<file path="config.mk">
export PLATFORM = asap7
export DESIGN_NAME = overflow_exception_unit
export DESIGN_NICKNAME = d
export VERILOG_FILES = /design/src/rtl/exc_pkg.sv /design/src/rtl/sat_counter.sv /design/src/rtl/overflow_exception_unit.sv
export SDC_FILE = /design/constraint.sdc
export NUM_CORES = 1
export LEC_CHECK = 0
export ABC_AREA = 1
export CORE_MARGIN = 1
export CORE_UTILIZATION = 25
export CORNER = WC
export CTS_BUF_LIST = BUFx16f_ASAP7_75t_R
export CTS_CLUSTER_DIAMETER = 40
export DETAILED_ROUTE_END_ITERATION = 16
export DONT_BUFFER_PORTS = 1
export PLACE_DENSITY_LB_ADDON = 0.08
export SYNTH_ARGS = -nofsm -noshare
export SYNTH_HDL_FRONTEND = slang
export SYNTH_SLANG_ARGS = --single-unit
</file>
<file path="constraint.sdc">
# times in ps, capacitances in fF
create_clock -name clk_i -period 490 [get_ports clk_i]
set_input_delay 49 -clock clk_i [delete_from_list [all_inputs] [get_ports clk_i]]
set_output_delay 49 -clock clk_i [all_outputs]
set_load 10 [all_outputs]
</file>
<file path="src/rtl/exc_pkg.sv">
// Shared exception-unit types: FSM state encoding, ExcCode values and the default handler vector.
package exc_pkg;

  typedef enum logic [2:0] {
    S_IDLE,
    S_FLUSH,
    S_VEC,
    S_HANDLER,
    S_RET
  } exc_state_e;

  // ExcCode space is 5 bits; further causes slot in beside these.
  localparam logic [4:0]  EXC_NONE        = 5'd0;
  localparam logic [4:0]  EXC_OV          = 5'd12;
  localparam logic [31:0] HANDLER_VEC_DEF = 32'h8000_0180;

endpackage

</file>
<file path="src/rtl/sat_counter.sv">
// Saturating up-counter: sticks at all-ones instead of wrapping; synchronous clear.
module sat_counter #(
  parameter int CNT_W = 8
) (
  input  logic             clk_i,
  input  logic             clear_i,
  input  logic             inc_i,
  output logic [CNT_W-1:0] cnt_o
);

  logic [CNT_W-1:0] cnt_q, cnt_d;

  always_comb begin
    cnt_d = cnt_q;
    if (inc_i && (cnt_q != '1)) cnt_d = cnt_q + 1'b1;
  end

  always_ff @(posedge clk_i) begin
    if (clear_i) cnt_q <= '0;
    else         cnt_q <= cnt_d;
  end

  assign cnt_o = cnt_q;

endmodule

</file>
<file path="src/rtl/overflow_exception_unit.sv">
// Precise trap on signed add/sub overflow: flush, capture EPC/Cause, vector to the handler,
// and return to EPC on ERET. All outputs come straight from registers.
module overflow_exception_unit
  import exc_pkg::*;
#(
  parameter int                ADDR_W      = 32,
  parameter logic [ADDR_W-1:0] HANDLER_VEC = ADDR_W'(HANDLER_VEC_DEF),
  parameter logic [4:0]        EXC_CODE_OV = EXC_OV,
  parameter int                CNT_W       = 8
) (
  input  logic              clk_i,
  input  logic              rst_n_i,
  input  logic              ex_valid_i,
  input  logic              trap_en_i,
  input  logic              ovf_i,
  input  logic [ADDR_W-1:0] ex_pc_i,
  input  logic              eret_i,
  input  logic              pc_ack_i,
  output logic              flush_o,
  output logic              redirect_o,
  output logic [ADDR_W-1:0] redirect_pc_o,
  output logic [ADDR_W-1:0] epc_o,
  output logic [4:0]        cause_o,
  output logic              exl_o,
  output logic [CNT_W-1:0]  missed_cnt_o
);

  exc_state_e        state_q;
  logic              flush_q, redir_q, exl_q;
  logic [ADDR_W-1:0] redir_pc_q, epc_q;
  logic [4:0]        cause_q;
  logic              trig, missed;

  assign trig   = ex_valid_i & trap_en_i & ovf_i;
  // Anything but IDLE means a handler is live or a redirect is in flight.
  assign missed = trig & (state_q != S_IDLE);

  always_ff @(posedge clk_i) begin
    if (!rst_n_i) begin
      state_q    <= S_IDLE;
      flush_q    <= 1'b0;
      redir_q    <= 1'b0;
      redir_pc_q <= '0;
      epc_q      <= '0;
      cause_q    <= EXC_NONE;
      exl_q      <= 1'b0;
    end else begin
      flush_q <= 1'b0;
      unique case (state_q)
        S_IDLE: if (trig) begin
          state_q <= S_FLUSH;
          flush_q <= 1'b1;
          epc_q   <= ex_pc_i;
          cause_q <= EXC_CODE_OV;
          exl_q   <= 1'b1;
        end
        S_FLUSH: begin
          state_q    <= S_VEC;
          redir_q    <= 1'b1;
          redir_pc_q <= HANDLER_VEC;
        end
        S_VEC: if (pc_ack_i) begin
          state_q    <= S_HANDLER;
          redir_q    <= 1'b0;
          redir_pc_q <= '0;
        end
        S_HANDLER: if (eret_i) begin
          state_q <= S_RET;
          flush_q <= 1'b1;
          exl_q   <= 1'b0;
        end
        S_RET: begin
          // First RET cycle is the flush cycle; the redirect to EPC follows it.
          if (!redir_q) begin
            redir_q    <= 1'b1;
            redir_pc_q <= epc_q;
          end else if (pc_ack_i) begin
            state_q    <= S_IDLE;
            redir_q    <= 1'b0;
            redir_pc_q <= '0;
          end
        end
        default: state_q <= S_IDLE;
      endcase
    end
  end

  sat_counter #(.CNT_W(CNT_W)) u_missed (
    .clk_i   (clk_i),
    .clear_i (!rst_n_i),
    .inc_i   (missed),
    .cnt_o   (missed_cnt_o)
  );

  assign flush_o       = flush_q;
  assign redirect_o    = redir_q;
  assign redirect_pc_o = redir_pc_q;
  assign epc_o         = epc_q;
  assign cause_o       = cause_q;
  assign exl_o         = exl_q;

endmodule

</file>
==> results summary <==
The run finished with clean final reports. After detailed routing, the average wire length per cell comes to roughly 2.3 um. The total count of max-transition violations in the final report came out at 0. The number of rows in the core area came out at 57. Across the routed clock network, the largest skew measured is between 4 and 5 ps. The kind of start point of the critical path is a flop. Summing all multi-input logic gate instances after layout gives approximately 31 um2. Among all stages on the critical path, the largest delay is contributed by DFFHQNx1. At the later pin of the worst-skew pair, clock insertion delay measures between 60 and 70 ps. The post-placement cell area is 65.9 um2. The average instance in the mapped netlist occupies between 0.1 and 0.15 um2.

The routability congestion estimate from global placement came out at 0.525. The sequential share of the synthesized area came out at ~38%. The global-route wire length before repair is 2370 um. The achievable frequency came out at about 2.3 GHz. Ranked by total cell area, the synthesized netlist is headed by DFFHQNx1, OA21x2, AOI21x1. The length of routed M4 wiring came out at 141 um. The repair_antennas step left the layout with diodes totalling 0. The delay of the slowest cell on the worst path is between 100 and 150 ps. The total number of yosys warnings is 1. The maximum vdd drop came out at between 2000 and 2500 uV.

The post-route worst hold slack is between 8 and 9 ps. The vertical extent of the die is 17.6 um. The vias after detailed routing came out at roughly 4400.

The detail route stage leaves a number of antenna-violating nets equal to 0. The HPWL after detailed placement is about 1100 um. The routed length on M3 is a little over 700 um. By startpoint and endpoint, the worst setup path is classified as flop to flop. The number of synthesized register bits is 79. The x dimension of the die came out at approximately 18 um. The final setup violation count is 0.

The count of input and output buffers came out at 0. The effective utilization at floorplan came out at around a quarter. The average vias per placed instance is approximately 6.4.

The floorplan core area came out at approximately 240 um2. After routing the design area is approximately 72 um2. STA classifies the critical path endpoint as a flop. The final-report hold violation count is 0. The class of the tightest hold or removal check is input port to flop.

The signed area change from the synthesized netlist to the final layout came out at 17.0%. The detailed router put a total of 626 um of wire on M2. After routing, the total negative slack on setup checks comes to 0 ps. In the layout the commonest cells are INVx1, DFFHQNx1, BUFx2.

Of all cell types, the one taking the most synthesized area is DFFHQNx1. Data arrives at the worst endpoint at between 400 and 500 ps. The buffer depth of the longest clock path came out at 2. The leftover overflow at the end of global routing came out at 0. In this run the worst path has a maximum fanout of 20. The first-pass iteration count of the detailed router is 3. The leakage power is roughly 950 nW. The detailed router finished its first iteration with a little over 80 violations.

The buffer cell driving the clock tree root is BUFx16f. The library cell used most frequently in the layout, excluding fill and tap cells, is INVx1. The power per cell area came out at 5540 nW/um2. Walking the worst path, the cells encountered are NOR2x1 > NOR2x2 > NAND2x2 > INVx2 > BUFx5 > OAI21x1 > AOI21x1. Registers take roughly 23 um2. CTS saw 79 sinks. The transition at the pin with the smallest max-transition slack is 210 ps. The unique cell type count in the Yosys netlist came out at 23. After clock tree synthesis, the clock-pin slew on the worst setup and hold paths is 16 ps. The via count of the first global-routing pass is between 4000 and 5000.

The tool flagged a number of max-cap violations equal to 0. The share of synthesized area in the top cell type comes to a little under two fifths. Of the cells placed in the final design, the portion with a size suffix greater than 1 is between 30% and 40%. The CTS tree is done. The portion of the clock cycle consumed by the worst path in the final layout came out at 89.8%. The number of buffers created by CTS is 9. Summed over all layers, the routed wires come to ~1600 um. The data required time of the critical path came out at around 530 ps.

The number of setup buffers added after CTS is 0. The number of remaining DRC errors is 0. Synthesis handed over a netlist of just over 500 instances. The net total in the final layout came out at between 600 and 700.

The number of fill cells is between 1000 and 1500. The all-layer global routing usage came out at between 6 and 7%. The post-synthesis instance area came out at ~61 um2. Setup repair after global routing left no endpoint under its margin. The I/O pin count is 119.

The worst slew margin relative to its limit is approximately a third. The minimum clock period after layout came out at 440 ps. The number of H-tree levels came out at 3. The die footprint came out at between 300 and 400 um2. The largest net degree at the start of global routing is 37.
-- sequential cells by signal, indices dropped and copies added (netlist names) --
register	count
state_q	3
cause_o	1
epc_o	32
redirect_pc_o	32
u_missed.cnt_o	8
flush_o	1
redirect_o	1
exl_o	1
-- report_power, final --
part | total [mW] | switching (mW) | internal [mW]
logic | 0.0692 | 0.0494 | 0.0192
registers | 0.162 | 0.00225 | 0.160
clock network | 0.165 | 0.0636 | 0.101
total | 0.396 | 0.115 | 0.280
-- cells by family (layout without fill, tap and decap cells) --
family,count (synthesis),after routing,share of synthesized area [%]
compound gates,191,191,33.3
other cells,1,3,0.0715
simple gates,110,110,17.1
buf+inv,127,190,11.4
flops,79,79,37.7
xor+xnor,2,2,0.525
-- routing by layer --
metal / global-route usage, % / vias up / part of all wire, %
M7: 0 / - / 0
M4: 2.91 / 71 / 9.0
M2: 13.3 / 2353 / 40
M1: - / 1756 / -
M5: 2.55 / 0 / 5.5
M6: 0 / 0 / 0
M3: 12.1 / 199 / 46
-- timing repair --
| action | in CTS | in global routing |
|---|---|---|
| gates resized for setup | 0 | 0 |
| endpoints found under the hold margin | 36 | 0 |
| hold buffers | 33 | 0 |
-- Yosys cell counts, drive strengths merged --
| master | count |
|---|---|
| NOR2 | 19 |
| INV | 89 |
| DFFHQN | 79 |
| OA21 | 66 |
| NOR3 | 4 |
| AND3 | 33 |
| NAND3 | 4 |
| OAI21 | 42 |
| OAI22 | 1 |
| AND2 | 5 |
| AOI21 | 46 |
| TIELO | 1 |
| NAND2 | 45 |
| AOI22 | 1 |
| AO21 | 35 |
| XOR2 | 2 |
| BUF | 38 |
-- critical path: cells and delay by family (launching register included) --
kind	cells	cell delay [ps]
buf+inv	2	75
flops	1	121
simple gates	3	155
compound gates	2	49
-- per-stage QoR --
stage / power, mW / util (%) / setup slack (ps) / cells
finish: 0.396 / 29.8 / 49.8 / 689
global route: 0.409 / 29.8 / 31.3 / 689
detailed placement: 0.233 / 27.4 / 50.5 / 640
CTS: 0.402 / 29.8 / 48.8 / 689
floorplan: 0.228 / - / 76.2 / 512
global placement: 0.232 / 27.4 / 53.7 / 640
-- final timing paths --
check | start | endpoint | slack [ps] | cells after the start
worst min register to register | redirect_pc_o[24] | redirect_pc_o[24] | 97 | 3
worst min-delay path | rst_n_i | epc_o[28] | 8 | 2
worst max register to register | state_q[1] | redirect_pc_o[17] | 50 | 7
worst max-delay path | state_q[1] | redirect_pc_o[17] | 50 | 7
-- final cells by class --
| class | count | share of cell area, % |
|---|---|---|
| clock buffer | 9 | 4.03 |
| tap | 114 | 4.64 |
| sequential | 79 | 32.2 |
| inverter | 89 | 5.56 |
| tie | 3 | 0.183 |
| multi-input combinational | 303 | 43.5 |
| timing repair buffer | 85 | 9.31 |
| clock inverter | 7 | 0.591 |
No activity file was read; power rests on OpenSTA's default activity.
